**config.mk**
```make
export PLATFORM = asap7
export DESIGN_NAME = alu_dispatch
export DESIGN_NICKNAME = d
export VERILOG_FILES = /design/src/rtl/alu_dispatch.sv
export SDC_FILE = /design/constraint.sdc
export NUM_CORES = 1
export LEC_CHECK = 0
export ABC_CLOCK_PERIOD_IN_PS = 770
export BUFFER_PORTS_ARGS = -buffer_cell BUFx2_ASAP7_75t_R
export CAP_MARGIN = 10
export CORE_MARGIN = 1.5
export CORE_UTILIZATION = 50
export CORNER = TC
export CTS_BUF_LIST = BUFx4_ASAP7_75t_R BUFx8_ASAP7_75t_R
export CTS_CLUSTER_DIAMETER = 8
export DETAILED_ROUTE_END_ITERATION = 6
export GPL_TIMING_DRIVEN = 0
export HOLD_SLACK_MARGIN = 10.0
export PLACE_DENSITY = 0.75
export SKIP_CTS_REPAIR_TIMING = 1
export SLEW_MARGIN = 10
export SYNTH_ARGS = -nofsm -noshare
export SYNTH_HDL_FRONTEND = slang
export SYNTH_SLANG_ARGS = --single-unit
```
**constraint.sdc**
```tcl
# times in ps, capacitances in fF
create_clock -name clk -period 770 [get_ports clk]
set_clock_uncertainty 20 [all_clocks]
set_input_delay 231 -clock clk [delete_from_list [all_inputs] [get_ports clk]]
set_output_delay 231 -clock clk [all_outputs]
set_load 5 [all_outputs]
```
**src/rtl/alu_dispatch.sv**
```systemverilog
// Four-bank request dispatcher in front of a four-lane ALU. Requests go to the lowest
// free bank; silent lanes time out, and completed results return round-robin.
module alu_dispatch #(
    parameter int unsigned TIMEOUT = 8
) (
    input  logic             clk,
    input  logic             rst_n,
    input  logic             req_valid,
    output logic             req_ready,
    input  logic [1:0]       req_command,
    input  logic [31:0]      req_data1,
    input  logic [31:0]      req_data2,
    input  logic [3:0]       req_tag,
    output logic [3:0][65:0] input_packet,
    input  logic [3:0][33:0] output_packet,
    output logic             rsp_valid,
    input  logic             rsp_ready,
    output logic [1:0]       rsp_response,
    output logic [31:0]      rsp_data,
    output logic [3:0]       rsp_tag,
    output logic [1:0]       rsp_bank,
    output logic [3:0]       bank_busy,
    output logic [15:0]      timeout_count
);
    typedef enum logic [1:0] {
        ST_IDLE = 2'd0,
        ST_WAIT = 2'd1,
        ST_DONE = 2'd2
    } bank_state_e;

    localparam logic [1:0] CMD_NOP     = 2'd0;
    localparam logic [1:0] RSP_NONE    = 2'd0;
    localparam logic [1:0] RSP_TIMEOUT = 2'd3;
    localparam logic [3:0] WAIT_LIMIT  = 4'(TIMEOUT);

    bank_state_e state_r [4];
    bank_state_e state_s [4];
    logic [3:0]  wcnt_r  [4];
    logic [3:0]  tag_r   [4];
    logic [1:0]  resp_r  [4];
    logic [31:0] rdata_r [4];
    logic [65:0] pkt_r   [4];
    logic [1:0]  ptr_r;
    logic [1:0]  sel_r;
    logic        lock_r;
    logic [15:0] tocnt_r;

    logic [3:0]  idle_s, done_s, alloc_s, hit_s, expire_s, release_s;
    logic        dispatch_s, alloc_found_s, rr_found_s, handshake_s;
    logic [1:0]  rr_sel_s, rr_idx_s, sel_s;

    function automatic logic [2:0] popcount4(input logic [3:0] v);
        popcount4 = 3'(v[0]) + 3'(v[1]) + 3'(v[2]) + 3'(v[3]);
    endfunction

    function automatic logic [15:0] sat_add16(input logic [15:0] a, input logic [2:0] inc);
        logic [16:0] sum;
        sum = {1'b0, a} + {14'd0, inc};
        sat_add16 = sum[16] ? 16'hFFFF : sum[15:0];
    endfunction

    // Per-bank status decode and lowest-free-bank allocation.
    always_comb begin
        idle_s        = 4'b0000;
        done_s        = 4'b0000;
        hit_s         = 4'b0000;
        expire_s      = 4'b0000;
        alloc_s       = 4'b0000;
        alloc_found_s = 1'b0;
        for (int b = 0; b < 4; b++) begin
            idle_s[b]     = (state_r[b] == ST_IDLE);
            done_s[b]     = (state_r[b] == ST_DONE);
            hit_s[b]      = (state_r[b] == ST_WAIT) && (output_packet[b][33:32] != RSP_NONE);
            expire_s[b]   = (state_r[b] == ST_WAIT) && !hit_s[b] && (wcnt_r[b] >= WAIT_LIMIT);
            alloc_s[b]    = idle_s[b] && !alloc_found_s;
            alloc_found_s = alloc_found_s | idle_s[b];
        end
        req_ready  = |idle_s;
        dispatch_s = req_valid && req_ready && (req_command != CMD_NOP);
    end

    // Round-robin pick among DONE banks; a presented result stays frozen until taken.
    always_comb begin
        rr_found_s = 1'b0;
        rr_sel_s   = 2'd0;
        rr_idx_s   = 2'd0;
        for (int k = 0; k < 4; k++) begin
            rr_idx_s   = ptr_r + 2'(k);
            rr_sel_s   = (done_s[rr_idx_s] && !rr_found_s) ? rr_idx_s : rr_sel_s;
            rr_found_s = rr_found_s | done_s[rr_idx_s];
        end
        sel_s            = lock_r ? sel_r : rr_sel_s;
        rsp_valid        = |done_s;
        handshake_s      = rsp_valid && rsp_ready;
        release_s        = 4'b0000;
        release_s[sel_s] = handshake_s;
        rsp_response     = rsp_valid ? resp_r[sel_s]  : 2'd0;
        rsp_data         = rsp_valid ? rdata_r[sel_s] : 32'd0;
        rsp_tag          = rsp_valid ? tag_r[sel_s]   : 4'd0;
        rsp_bank         = rsp_valid ? sel_s          : 2'd0;
    end

    // Bank FSM next-state.
    always_comb begin
        for (int b = 0; b < 4; b++) begin
            state_s[b] = state_r[b];
            case (state_r[b])
                ST_IDLE: begin
                    if (alloc_s[b] && dispatch_s) begin
                        state_s[b] = ST_WAIT;
                    end else begin
                        state_s[b] = ST_IDLE;
                    end
                end
                ST_WAIT: begin
                    if (hit_s[b] || expire_s[b]) begin
                        state_s[b] = ST_DONE;
                    end else begin
                        state_s[b] = ST_WAIT;
                    end
                end
                ST_DONE: begin
                    if (release_s[b]) begin
                        state_s[b] = ST_IDLE;
                    end else begin
                        state_s[b] = ST_DONE;
                    end
                end
                default: state_s[b] = ST_IDLE;
            endcase
        end
    end

    // Bank state, ALU-facing packet and captured result registers.
    always_ff @(posedge clk or negedge rst_n) begin
        if (!rst_n) begin
            for (int b = 0; b < 4; b++) begin
                state_r[b] <= ST_IDLE;
                wcnt_r[b]  <= 4'd0;
                tag_r[b]   <= 4'd0;
                resp_r[b]  <= 2'd0;
                rdata_r[b] <= 32'd0;
                pkt_r[b]   <= 66'd0;
            end
        end else begin
            for (int b = 0; b < 4; b++) begin
                state_r[b] <= state_s[b];
                case (state_r[b])
                    ST_IDLE: begin
                        if (alloc_s[b] && dispatch_s) begin
                            pkt_r[b]  <= {req_command, req_data1, req_data2};
                            tag_r[b]  <= req_tag;
                            wcnt_r[b] <= 4'd1;
                        end
                    end
                    ST_WAIT: begin
                        // An ALU answer wins over an expiry landing on the same cycle.
                        if (hit_s[b]) begin
                            resp_r[b]  <= output_packet[b][33:32];
                            rdata_r[b] <= output_packet[b][31:0];
                            pkt_r[b]   <= 66'd0;
                        end else if (expire_s[b]) begin
                            resp_r[b]  <= RSP_TIMEOUT;
                            rdata_r[b] <= 32'd0;
                            pkt_r[b]   <= 66'd0;
                        end else begin
                            wcnt_r[b]  <= wcnt_r[b] + 4'd1;
                        end
                    end
                    ST_DONE: ;
                    default: ;
                endcase
            end
        end
    end

    // Round-robin pointer, presentation lock and saturating timeout counter.
    always_ff @(posedge clk or negedge rst_n) begin
        if (!rst_n) begin
            ptr_r   <= 2'd0;
            sel_r   <= 2'd0;
            lock_r  <= 1'b0;
            tocnt_r <= 16'd0;
        end else begin
            lock_r  <= rsp_valid && !rsp_ready;
            sel_r   <= sel_s;
            tocnt_r <= sat_add16(tocnt_r, popcount4(expire_s));
            if (handshake_s) begin
                ptr_r <= sel_s + 2'd1;
            end
        end
    end

    // Packets are held in registers so the ALU sees stable operands.
    always_comb begin
        for (int b = 0; b < 4; b++) begin
            input_packet[b] = pkt_r[b];
        end
    end

    assign bank_busy     = ~idle_s;
    assign timeout_count = tocnt_r;

endmodule
```
==> impl_metrics.xml, run 1 <==
<?xml version="1.0" encoding="UTF-8"?>
<metrics>
  <group name="status">
    <metric name="status" unit="">finished clean</metric>
  </group>
  <group name="floorplanning">
    <metric name="row_count" unit="">92</metric>
    <metric name="design.core.area" unit="um2">625</metric>
    <metric name="dieHeight" unit="um">28.2</metric>
    <metric name="starting_density_of_the_core" unit="">0.507</metric>
    <metric name="chipWidth" unit="um">28.2</metric>
    <metric name="design.die.area" unit="um2">794</metric>
    <metric name="ioPinCount" unit="">536</metric>
  </group>
  <group name="global_route">
    <metric name="grt-ovfl-total" unit="">0</metric>
    <metric name="gr-usage-m4" unit="">0.0530</metric>
    <metric name="number_of_global_route_vias_before_repair" unit="">22500</metric>
    <metric name="grt_start_max_net_pins" unit="">87</metric>
    <metric name="grt_first_pass_wirelength" unit="um">13300</metric>
    <metric name="grt_util_m3" unit="">0.277</metric>
    <metric name="globalRouteTotalUtil" unit="">0.133</metric>
    <metric name="grt_busiest_layer" unit="">M2</metric>
    <metric name="m2_usage" unit="">0.286</metric>
  </group>
  <group name="detailed_routing">
    <metric name="route.m3.wl" unit="um">4430</metric>
    <metric name="first_pass_iters" unit="">6</metric>
    <metric name="detail_route.iter0.violations" unit="">527</metric>
    <metric name="ant_nets" unit="">0</metric>
    <metric name="routed_via_density" unit="">7.36</metric>
    <metric name="routedLengthm2" unit="um">2760</metric>
    <metric name="route.final.wire_length" unit="um">9020</metric>
    <metric name="routed_wire_length_per_instance" unit="um">2.68</metric>
    <metric name="m4_routed_wirelength" unit="um">1410</metric>
    <metric name="post-route-drc-count" unit="">0</metric>
    <metric name="vias" unit="">24800</metric>
  </group>
  <group name="clock_tree">
    <metric name="ctsRootBufferMaster" unit="">BUFx8_ASAP7_75t_R</metric>
    <metric name="cts_buf_count" unit="">55</metric>
    <metric name="clkSinkCount" unit="">461</metric>
    <metric name="ctsHtreeMaxLevel" unit="">2</metric>
    <metric name="clock_tree.buffer_depth" unit="">3</metric>
    <metric name="clk-insertion-delay-late" unit="ps">90</metric>
    <metric name="clk_pin_slew_worst_paths" unit="ps">16</metric>
    <metric name="clock_tree_from_tritoncts" unit="">done</metric>
  </group>
  <group name="layout">
    <metric name="final_layout_size_suffix_gt1_frac" unit="">0.341</metric>
    <metric name="final_cells" unit="">3367</metric>
    <metric name="final_design_area_no_fill" unit="um2">401</metric>
    <metric name="num_antenna_cells" unit="">0</metric>
    <metric name="area_grow_syn2layout" unit="%">26.3</metric>
    <metric name="nNetsFinal" unit="">3308</metric>
    <metric name="final_common_cell" unit="">BUFx2_ASAP7_75t_R</metric>
    <metric name="final_cell_mix" unit="">653 x BUFx2_ASAP7_75t_R, 461 x DFFASRHQNx1_ASAP7_75t_R, 461 x TIEHIx1_ASAP7_75t_R</metric>
  </group>
  <group name="power">
    <metric name="net_switching_fraction_of_the_power" unit="">0.434</metric>
    <metric name="ir_drop" unit="mV">3.56</metric>
    <metric name="power.switching" unit="mW">1.82</metric>
    <metric name="clock_power_share" unit="">0.143</metric>
    <metric name="power_per_cell_area" unit="nW/um2">10500</metric>
    <metric name="power.share.sequential" unit="">0.317</metric>
    <metric name="comb_power_share" unit="">0.540</metric>
    <metric name="internal_power" unit="mW">2.38</metric>
    <metric name="static_leakage" unit="nW">264</metric>
  </group>
  <group name="timing">
    <metric name="grt_setup_unrepaired" unit="">false</metric>
    <metric name="fin_crit" unit="ps">749</metric>
    <metric name="maxClockFrequency" unit="MHz">1340</metric>
    <metric name="layout_worst_path_cycle_share" unit="">0.973</metric>
    <metric name="report.final.slew_viol_count" unit="">0</metric>
    <metric name="setup_tns" unit="ps">0</metric>
    <metric name="max_slew_margin" unit="">0.401</metric>
    <metric name="finalHoldViolations" unit="">0</metric>
    <metric name="timing_worst_slew_pin_value" unit="ps">192</metric>
    <metric name="timing.final.setup_violations" unit="">0</metric>
  </group>
  <group name="yosys">
    <metric name="ys_ff_latch" unit="">461</metric>
    <metric name="netlist_instances" unit="">2036</metric>
    <metric name="ys_warn_count" unit="">1</metric>
    <metric name="avgSynthCellArea" unit="um2">0.156</metric>
    <metric name="synth-compound-area-share" unit="">0.251</metric>
    <metric name="synthDistinctLibCells" unit="">41</metric>
    <metric name="synth_xor_area_frac" unit="">0.00405</metric>
    <metric name="yosysTopAreaCell" unit="">DFFASRHQNx1_ASAP7_75t_R</metric>
    <metric name="synth_ff_type" unit="">DFFASRHQNx1_ASAP7_75t_R</metric>
    <metric name="largest_family_of_logic_cells_by_synthesized_area" unit="">compound AO/OA/AOI/OAI gates</metric>
    <metric name="synth_simple_gate_area_share" unit="">0.101</metric>
    <metric name="synth-adder-area-share" unit="">0.00234</metric>
    <metric name="top_area_cell_type_share_of_the_netlist_area" unit="">0.551</metric>
    <metric name="synth.top_cells.by_area" unit="">DFFASRHQNx1_ASAP7_75t_R 55%, OAI21x1_ASAP7_75t_R 6.3%, OA21x2_ASAP7_75t_R 5.9%</metric>
    <metric name="area_of_the_mapped_netlist" unit="um2">317</metric>
    <metric name="proportion_of_synthesized_chip_area_in_sequential_cells" unit="">0.551</metric>
    <metric name="async_flop_share" unit="">1.00</metric>
  </group>
  <group name="critical_path">
    <metric name="worstSetupStartpoint" unit="">state_r[3]$_DFF_PN0_</metric>
    <metric name="reg_to_reg_end" unit="">timeout_count[5]$_DFF_PN0_</metric>
    <metric name="timing.reg2reg.worst_path_depth" unit="">13</metric>
    <metric name="critPathMaxFanout" unit="">10</metric>
    <metric name="timing.critical_path.to_type" unit="">primary output</metric>
    <metric name="crit_path_start_kind" unit="">flip-flop</metric>
    <metric name="rr_startpoint" unit="">state_r[4]$_DFF_PN0_</metric>
    <metric name="criticalPathCategory" unit="">reg -&gt; out</metric>
    <metric name="worstPathArrival" unit="ps">498</metric>
    <metric name="crit_required" unit="ps">519</metric>
    <metric name="reg2reg_setup_slack" unit="ps">82</metric>
  </group>
  <group name="worst_hold_path">
    <metric name="hold_class" unit="">reg -&gt; reg</metric>
    <metric name="timing.hold.worst_endpoint" unit="">timeout_count[15]$_DFF_PN0_</metric>
    <metric name="hold-path-cell-count" unit="">1</metric>
    <metric name="hold_start" unit="">timeout_count[15]$_DFF_PN0_</metric>
  </group>
  <group name="placed_design">
    <metric name="dp.final_hpwl" unit="um">7150</metric>
    <metric name="routabilityCongestion" unit="">0.589</metric>
    <metric name="place.port_buffers" unit="">535</metric>
    <metric name="placed_area" unit="um2">386</metric>
    <metric name="numPlacedInstances" unit="">3268</metric>
  </group>
  <group name="run">
    <metric name="maxCapViolations" unit="">0</metric>
  </group>
</metrics>
layer usage:
metal / part of all wire / up-vias
M2: 0.31 / 13600
M4: 0.16 / 384
M7: 0 / -
M1: - / 8567
M3: 0.49 / 2240
M6: 0.00011 / 0
M5: 0.047 / 4
stage by stage:
step | total power, mW | utilization | worst slack (ps) | hold slack (ps)
after floorplan | 3.02 | - | 56.3 | 36.5
after global placement | 3.59 | 0.613 | -340 | 38.8
after detailed placement | 3.62 | 0.617 | -34.5 | 40.6
after CTS | 4.21 | 0.641 | 21.1 | 40.6
after global routing | 4.33 | 0.641 | 4.25 | 42.2
final | 4.20 | 0.641 | 21.1 | 40.5
cell usage after synthesis, types with 2 or more instances:
library cell,number
FAx1_ASAP7_75t_R,3
INVx1_ASAP7_75t_R,352
OA211x2_ASAP7_75t_R,3
AO22x1_ASAP7_75t_R,99
BUFx6f_ASAP7_75t_R,8
NOR2x1_ASAP7_75t_R,92
OA21x2_ASAP7_75t_R,182
BUFx3_ASAP7_75t_R,18
XNOR2x2_ASAP7_75t_R,8
OR3x1_ASAP7_75t_R,18
INVx2_ASAP7_75t_R,3
DFFASRHQNx1_ASAP7_75t_R,461
BUFx4f_ASAP7_75t_R,3
AND3x1_ASAP7_75t_R,12
AND2x2_ASAP7_75t_R,18
OR5x1_ASAP7_75t_R,2
OAI21x1_ASAP7_75t_R,172
BUFx2_ASAP7_75t_R,119
AO21x1_ASAP7_75t_R,33
AO33x2_ASAP7_75t_R,38
OR2x2_ASAP7_75t_R,13
AO32x1_ASAP7_75t_R,143
INVx3_ASAP7_75t_R,2
AND4x1_ASAP7_75t_R,3
AO31x2_ASAP7_75t_R,2
AND5x1_ASAP7_75t_R,3
AO221x1_ASAP7_75t_R,4
BUFx4_ASAP7_75t_R,7
OAI22x1_ASAP7_75t_R,3
OR4x1_ASAP7_75t_R,13
AOI21x1_ASAP7_75t_R,8
NAND2x1_ASAP7_75t_R,182
power groups by stage:
stage	clock network [mW]	logic, mW	registers, mW
6_report	0.600	2.27	1.33
5_1_grt	0.630	2.35	1.35
4_1_cts	0.604	2.27	1.33
3_5_place_dp	0	2.27	1.35
3_3_place_gp	0	2.24	1.35
2_1_floorplan	0	1.70	1.32
cells by family after synthesis:
| family | count (synthesis) |
|---|---|
| adder cells (fa/ha/maj) | 4 |
| flip-flops | 461 |
| XOR/XNOR | 8 |
| other | 1 |
| AO/OA/AOI/OAI | 688 |
| AND/OR/NAND/NOR | 360 |
| buffers and inverters | 514 |
sequential cells by signal, indices dropped and copies added (netlist names):
| signal | flops |
|---|---|
| resp_r | 8 |
| tag_r | 16 |
| input_packet | 264 |
| ptr_r | 2 |
| lock_r | 1 |
| wcnt_r | 16 |
| sel_r | 2 |
| timeout_count | 16 |
| rdata_r | 128 |
| state_r | 8 |
worst max-delay path, stage by stage (launching register included):
cell and delay [ps]:
DFFASRHQNx1_ASAP7_75t_R 80, INVx1_ASAP7_75t_R 33, NAND2x1_ASAP7_75t_R 29, OR4x1_ASAP7_75t_R 43
OA21x2_ASAP7_75t_R 18, AO32x1_ASAP7_75t_R 35, BUFx6f_ASAP7_75t_R 25, INVx4_ASAP7_75t_R 16
BUFx3_ASAP7_75t_R 37, NAND2x1_ASAP7_75t_R 14, AO33x2_ASAP7_75t_R 43, BUFx2_ASAP7_75t_R 31
area by class of cell:
class                   instances  area (um2)
plain buffers                 156        12.7
clock buffers                  86        14.0
clock inverters                12       0.758
fillers                      3134         225
inverters                     358        15.8
multi-input cells            1060         114
flip-flops and latches        461         175
well taps                     231        6.74
tie cells                     461        20.2
repair buffers                542        41.8
worst max-delay path by stage:
stage,end,depth (start not counted)
floorplan,timeout_count[2]$_DFF_PN0_,12
global placement,rdata_r[62]$_DFFE_PN0P_,1
detailed placement,timeout_count[5]$_DFF_PN0_,12
CTS,rsp_response[0],11
global route,rsp_tag[0],11
finish,rsp_response[0],11
No activity file was read; power rests on OpenSTA's default activity.
==> run 2, diff against run 1 <==
--- a/config.mk
+++ b/config.mk
@@ -16,6 +16,7 @@
 export DETAILED_ROUTE_END_ITERATION = 6
 export GPL_TIMING_DRIVEN = 0
 export HOLD_SLACK_MARGIN = 10.0
+export MAX_ROUTING_LAYER = M5
 export PLACE_DENSITY = 0.75
 export SKIP_CTS_REPAIR_TIMING = 1
 export SLEW_MARGIN = 10
==> impl_metrics.xml, run 2 (synthesis results as in run 1) <==
<?xml version="1.0" encoding="UTF-8"?>
<metrics>
  <group name="status">
    <metric name="status" unit="">finished clean</metric>
  </group>
  <group name="floorplanning">
    <metric name="dieHeight" unit="um">28.2</metric>
    <metric name="ioPinCount" unit="">536</metric>
    <metric name="design.core.area" unit="um2">625</metric>
    <metric name="starting_density_of_the_core" unit="">0.507</metric>
    <metric name="design.die.area" unit="um2">794</metric>
    <metric name="row_count" unit="">92</metric>
    <metric name="chipWidth" unit="um">28.2</metric>
  </group>
  <group name="detailed_routing">
    <metric name="vias" unit="">24600</metric>
    <metric name="route.final.wire_length" unit="um">9000</metric>
    <metric name="post-route-drc-count" unit="">0</metric>
    <metric name="detail_route.iter0.violations" unit="">561</metric>
    <metric name="m4_routed_wirelength" unit="um">1280</metric>
    <metric name="routedLengthm2" unit="um">2860</metric>
    <metric name="ant_nets" unit="">0</metric>
    <metric name="routed_wire_length_per_instance" unit="um">2.67</metric>
    <metric name="routed_via_density" unit="">7.31</metric>
    <metric name="first_pass_iters" unit="">4</metric>
    <metric name="route.m3.wl" unit="um">4380</metric>
  </group>
  <group name="global_route">
    <metric name="grt_start_max_net_pins" unit="">87</metric>
    <metric name="number_of_global_route_vias_before_repair" unit="">22500</metric>
    <metric name="globalRouteTotalUtil" unit="">0.173</metric>
    <metric name="grt_first_pass_wirelength" unit="um">13300</metric>
    <metric name="grt-ovfl-total" unit="">0</metric>
  </group>
  <group name="timing">
    <metric name="max_slew_margin" unit="">0.310</metric>
    <metric name="report.final.slew_viol_count" unit="">0</metric>
    <metric name="holdWs" unit="ps">40.5</metric>
    <metric name="timing_worst_slew_pin_value" unit="ps">221</metric>
    <metric name="timing.final.setup_violations" unit="">0</metric>
    <metric name="finalHoldViolations" unit="">0</metric>
    <metric name="maxClockFrequency" unit="MHz">1330</metric>
    <metric name="fin_crit" unit="ps">750</metric>
    <metric name="layout_worst_path_cycle_share" unit="">0.973</metric>
    <metric name="grt_setup_unrepaired" unit="">false</metric>
  </group>
  <group name="layout">
    <metric name="num_antenna_cells" unit="">0</metric>
    <metric name="largest_register_ff_count" unit="">264</metric>
    <metric name="multiInputGateArea" unit="um2">114</metric>
    <metric name="nNetsFinal" unit="">3307</metric>
    <metric name="final_layout_size_suffix_gt1_frac" unit="">0.341</metric>
    <metric name="postLayoutCoreUtil" unit="">0.641</metric>
    <metric name="num-fill-cells" unit="">3133</metric>
    <metric name="sequential_cell_area" unit="um2">175</metric>
    <metric name="final_cell_mix" unit="">653 x BUFx2_ASAP7_75t_R, 461 x DFFASRHQNx1_ASAP7_75t_R, 461 x TIEHIx1_ASAP7_75t_R</metric>
    <metric name="area_grow_syn2layout" unit="%">26.3</metric>
    <metric name="final_common_cell" unit="">BUFx2_ASAP7_75t_R</metric>
  </group>
  <group name="clock_tree">
    <metric name="ctsHtreeMaxLevel" unit="">2</metric>
    <metric name="clock_tree_from_tritoncts" unit="">done</metric>
    <metric name="clock_tree.buffer_depth" unit="">3</metric>
    <metric name="clkSinkCount" unit="">461</metric>
    <metric name="clk_pin_slew_worst_paths" unit="ps">16</metric>
    <metric name="ctsRootBufferMaster" unit="">BUFx8_ASAP7_75t_R</metric>
    <metric name="clk-insertion-delay-late" unit="ps">91</metric>
    <metric name="cts_buf_count" unit="">55</metric>
  </group>
  <group name="power">
    <metric name="ir_drop" unit="mV">3.55</metric>
    <metric name="static_leakage" unit="nW">264</metric>
    <metric name="power_per_cell_area" unit="nW/um2">10500</metric>
  </group>
  <group name="placed_design">
    <metric name="routabilityCongestion" unit="">0.657</metric>
    <metric name="place.port_buffers" unit="">535</metric>
    <metric name="dp.final_hpwl" unit="um">7150</metric>
  </group>
  <group name="critical_path">
    <metric name="criticalPathCategory" unit="">reg -&gt; out</metric>
    <metric name="timing.critical_path.to_type" unit="">primary output</metric>
    <metric name="worstPathArrival" unit="ps">499</metric>
    <metric name="crit_required" unit="ps">519</metric>
    <metric name="critPathMaxFanout" unit="">10</metric>
    <metric name="crit_path_start_kind" unit="">flip-flop</metric>
  </group>
  <group name="worst_hold_path">
    <metric name="hold_class" unit="">reg -&gt; reg</metric>
  </group>
  <group name="run">
    <metric name="maxCapViolations" unit="">0</metric>
  </group>
</metrics>
## run 2: cell count changes in the layout (fill, tap and decap cells not counted), sizes merged
cell,before,now
BUF,784,783
## run 2: metrics by stage
step	area, um2	power, mW	std cells	TNS [ps]	worst slack, ps
2_1_floorplan	337	3.02	2496	0	56.3
3_3_place_gp	383	3.59	3262	-133424	-340
3_5_place_dp	386	3.62	3268	-320	-34.6
4_1_cts	400	4.21	3366	0	20.9
5_1_grt	400	4.33	3366	0	0.491
6_report	400	4.20	3366	0	20.5
## run 2: power breakdown
part	leakage (nW)	switching [mW]	internal (mW)
Sequential	79.0	0.227	1.11
Combinational	166	1.34	0.923
Clock	19.5	0.252	0.348
Total	264	1.82	2.38
## run 2: final cells by class
class | count | area share
sequential | 461 | 0.436
multi-input combinational | 1060 | 0.284
timing repair buffer | 541 | 0.104
tie | 461 | 0.0503
inverter | 358 | 0.0395
clock buffer | 86 | 0.0348
buffer | 156 | 0.0318
tap | 231 | 0.0168
clock inverter | 12 | 0.00189
## run 2: path summary, 6_finish.rpt
kind,start,endpoint,slack [ps],depth (start not counted)
max,state_r[3]$_DFF_PN0_,rsp_response[0],20,11
min,timeout_count[15]$_DFF_PN0_,timeout_count[15]$_DFF_PN0_,41,1
max reg2reg,state_r[2]$_DFF_PN0_,timeout_count[5]$_DFF_PN0_,81,14
min reg2reg,timeout_count[15]$_DFF_PN0_,timeout_count[15]$_DFF_PN0_,41,1
max in group asynchronous,rst_n,rdata_r[121]$_DFFE_PN0P_,357,5
min in group asynchronous,rst_n,input_packet[251]$_DFFE_PN0P_,118,1
## run 2: critical path, stage by stage, from the launching register on
cell                     delay [ps]
DFFASRHQNx1_ASAP7_75t_R          79
INVx1_ASAP7_75t_R                32
NAND2x1_ASAP7_75t_R              29
OR4x1_ASAP7_75t_R                44
OA21x2_ASAP7_75t_R               18
AO32x1_ASAP7_75t_R               35
BUFx6f_ASAP7_75t_R               24
INVx4_ASAP7_75t_R                16
BUFx3_ASAP7_75t_R                37
NAND2x1_ASAP7_75t_R              14
AO33x2_ASAP7_75t_R               43
BUFx2_ASAP7_75t_R                30
## run 2: routing by layer
metal  global-route usage  part of all wire
M2                  0.292              0.32
M3                  0.274              0.49
M4                 0.0459              0.14
M5                 0.0400             0.053
M6                      -                 0
M7                      -                 0
==> run 3, diff against run 2 <==
--- a/config.mk
+++ b/config.mk
@@ -13,11 +13,13 @@
 export CORNER = TC
 export CTS_BUF_LIST = BUFx4_ASAP7_75t_R BUFx8_ASAP7_75t_R
 export CTS_CLUSTER_DIAMETER = 8
+export CTS_CLUSTER_SIZE = 40
 export DETAILED_ROUTE_END_ITERATION = 6
 export GPL_TIMING_DRIVEN = 0
 export HOLD_SLACK_MARGIN = 10.0
 export MAX_ROUTING_LAYER = M5
 export PLACE_DENSITY = 0.75
+export RECOVER_POWER = 25
 export SKIP_CTS_REPAIR_TIMING = 1
 export SLEW_MARGIN = 10
 export SYNTH_ARGS = -nofsm -noshare
==> impl_metrics.xml, run 3 (synthesis results as in run 1) <==
<?xml version="1.0" encoding="UTF-8"?>
<metrics>
  <group name="status">
    <metric name="status" unit="">complete, but fails checks</metric>
    <metric name="violated_checks" unit="">max-slew violations</metric>
  </group>
  <group name="global_route">
    <metric name="grt_start_max_net_pins" unit="">87</metric>
    <metric name="grt_first_pass_wirelength" unit="um">13200</metric>
    <metric name="globalRouteTotalUtil" unit="">0.172</metric>
    <metric name="number_of_global_route_vias_before_repair" unit="">22300</metric>
    <metric name="grt-ovfl-total" unit="">0</metric>
  </group>
  <group name="floorplanning">
    <metric name="row_count" unit="">92</metric>
    <metric name="design.die.area" unit="um2">794</metric>
    <metric name="design.core.area" unit="um2">625</metric>
    <metric name="ioPinCount" unit="">536</metric>
    <metric name="starting_density_of_the_core" unit="">0.507</metric>
    <metric name="chipWidth" unit="um">28.2</metric>
    <metric name="dieHeight" unit="um">28.2</metric>
  </group>
  <group name="layout">
    <metric name="final_common_cell" unit="">BUFx2_ASAP7_75t_R</metric>
    <metric name="final_cell_mix" unit="">657 x BUFx2_ASAP7_75t_R, 461 x DFFASRHQNx1_ASAP7_75t_R, 461 x TIEHIx1_ASAP7_75t_R</metric>
    <metric name="area_grow_syn2layout" unit="%">25.0</metric>
    <metric name="largest_register_ff_count" unit="">264</metric>
    <metric name="final_cells" unit="">3331</metric>
    <metric name="num_antenna_cells" unit="">0</metric>
    <metric name="num-fill-cells" unit="">3148</metric>
    <metric name="final_layout_size_suffix_gt1_frac" unit="">0.333</metric>
    <metric name="nNetsFinal" unit="">3288</metric>
  </group>
  <group name="clock_tree">
    <metric name="cts_buf_count" unit="">36</metric>
    <metric name="clk_pin_slew_worst_paths" unit="ps">23</metric>
    <metric name="clock_tree_from_tritoncts" unit="">done</metric>
    <metric name="ctsRootBufferMaster" unit="">BUFx8_ASAP7_75t_R</metric>
    <metric name="ctsHtreeMaxLevel" unit="">2</metric>
    <metric name="clk-insertion-delay-late" unit="ps">89</metric>
    <metric name="clock_tree.buffer_depth" unit="">3</metric>
    <metric name="clkSinkCount" unit="">461</metric>
  </group>
  <group name="run">
    <metric name="maxCapViolations" unit="">0</metric>
  </group>
  <group name="power">
    <metric name="ir_drop" unit="mV">3.26</metric>
    <metric name="static_leakage" unit="nW">256</metric>
    <metric name="post_layout_power" unit="mW">4.08</metric>
    <metric name="power_per_cell_area" unit="nW/um2">10300</metric>
  </group>
  <group name="critical_path">
    <metric name="reg2reg_setup_slack" unit="ps">78</metric>
    <metric name="crit_required" unit="ps">519</metric>
    <metric name="crit_path_start_kind" unit="">flip-flop</metric>
    <metric name="critPathMaxFanout" unit="">10</metric>
    <metric name="timing.critical_path.to_type" unit="">primary output</metric>
    <metric name="worstPathArrival" unit="ps">498</metric>
    <metric name="criticalPathCategory" unit="">reg -&gt; out</metric>
  </group>
  <group name="timing">
    <metric name="timing.final.setup_violations" unit="">0</metric>
    <metric name="max_slew_margin" unit="">-0.334</metric>
    <metric name="grt_setup_unrepaired" unit="">false</metric>
    <metric name="fin_crit" unit="ps">749</metric>
    <metric name="timing_worst_slew_pin_value" unit="ps">427</metric>
    <metric name="finalHoldViolations" unit="">0</metric>
    <metric name="report.final.slew_viol_count" unit="">169</metric>
    <metric name="setup_tns" unit="ps">0</metric>
    <metric name="maxClockFrequency" unit="MHz">1330</metric>
    <metric name="layout_worst_path_cycle_share" unit="">0.973</metric>
  </group>
  <group name="detailed_routing">
    <metric name="first_pass_iters" unit="">4</metric>
    <metric name="routed_via_density" unit="">7.38</metric>
    <metric name="vias" unit="">24600</metric>
    <metric name="ant_nets" unit="">0</metric>
    <metric name="post-route-drc-count" unit="">0</metric>
    <metric name="routed_wire_length_per_instance" unit="um">2.70</metric>
    <metric name="route.final.wire_length" unit="um">8980</metric>
    <metric name="detail_route.iter0.violations" unit="">573</metric>
  </group>
  <group name="worst_hold_path">
    <metric name="hold_class" unit="">reg -&gt; reg</metric>
  </group>
  <group name="placed_design">
    <metric name="routabilityCongestion" unit="">0.657</metric>
    <metric name="dp.final_hpwl" unit="um">7150</metric>
    <metric name="numPlacedInstances" unit="">3268</metric>
    <metric name="place.port_buffers" unit="">535</metric>
  </group>
</metrics>
==> run 3: final cells by class <==
| class | count | area, um2 | area share |
|---|---|---|---|
| Inverter | 358 | 15.8 | 0.0398 |
| Multi-Input combinational cell | 1060 | 114 | 0.287 |
| Tie cell | 461 | 20.2 | 0.0508 |
| Timing Repair Buffer | 541 | 40.5 | 0.102 |
| Tap cell | 231 | 6.74 | 0.0170 |
| Clock buffer | 43 | 7.30 | 0.0184 |
| Clock inverter | 20 | 4.69 | 0.0118 |
| Buffer | 156 | 12.7 | 0.0321 |
| Sequential cell | 461 | 175 | 0.441 |
==> run 3: metrics by stage <==
stage | worst slack [ps] | area [um2] | hold slack (ps) | utilization
2_1_floorplan | 56.3 | 337 | 36.5 | -
3_3_place_gp | -340 | 383 | 38.8 | 0.613
3_5_place_dp | -34.6 | 386 | 40.6 | 0.617
4_1_cts | 20.6 | 398 | 40.5 | 0.636
5_1_grt | 2.74 | 397 | 42.1 | 0.634
6_report | 20.9 | 397 | 40.4 | 0.634
==> run 3: report_power, final <==
group | internal, mW | leakage (nW) | switching, mW
logic | 0.921 | 164 | 1.34
registers | 1.10 | 79.0 | 0.227
clock network | 0.207 | 13.5 | 0.273
total | 2.23 | 256 | 1.84
==> run 3: routing by layer <==
metal / wire, um / GRT usage / vias up
M7: 0 / - / -
M6: 0 / - / 0
M5: 453 / 0.0373 / 0
M1: - / - / 8511
M2: 2880 / 0.294 / 13600
M3: 4410 / 0.275 / 2176
M4: 1240 / 0.0426 / 341
==> run 3: worst max-delay path: stages (launching register included) <==
cell                     delay (ps)
DFFASRHQNx1_ASAP7_75t_R          81
INVx1_ASAP7_75t_R                32
NAND2x1_ASAP7_75t_R              29
OR4x1_ASAP7_75t_R                43
OA21x2_ASAP7_75t_R               18
AO32x1_ASAP7_75t_R               35
BUFx6f_ASAP7_75t_R               24
INVx4_ASAP7_75t_R                17
BUFx3_ASAP7_75t_R                37
NAND2x1_ASAP7_75t_R              14
AO33x2_ASAP7_75t_R               43
BUFx2_ASAP7_75t_R                31
==> run 3: path summary, 6_finish.rpt <==
check	startpoint	to	cells after the start
max in group asynchronous	rst_n	rdata_r[51]$_DFFE_PN0P_	3
min in group asynchronous	rst_n	input_packet[251]$_DFFE_PN0P_	1
hold / removal	timeout_count[15]$_DFF_PN0_	timeout_count[15]$_DFF_PN0_	1
setup / recovery	state_r[3]$_DFF_PN0_	rsp_response[0]	11
setup reg to reg	state_r[4]$_DFF_PN0_	timeout_count[5]$_DFF_PN0_	13
hold reg to reg	timeout_count[15]$_DFF_PN0_	timeout_count[15]$_DFF_PN0_	1
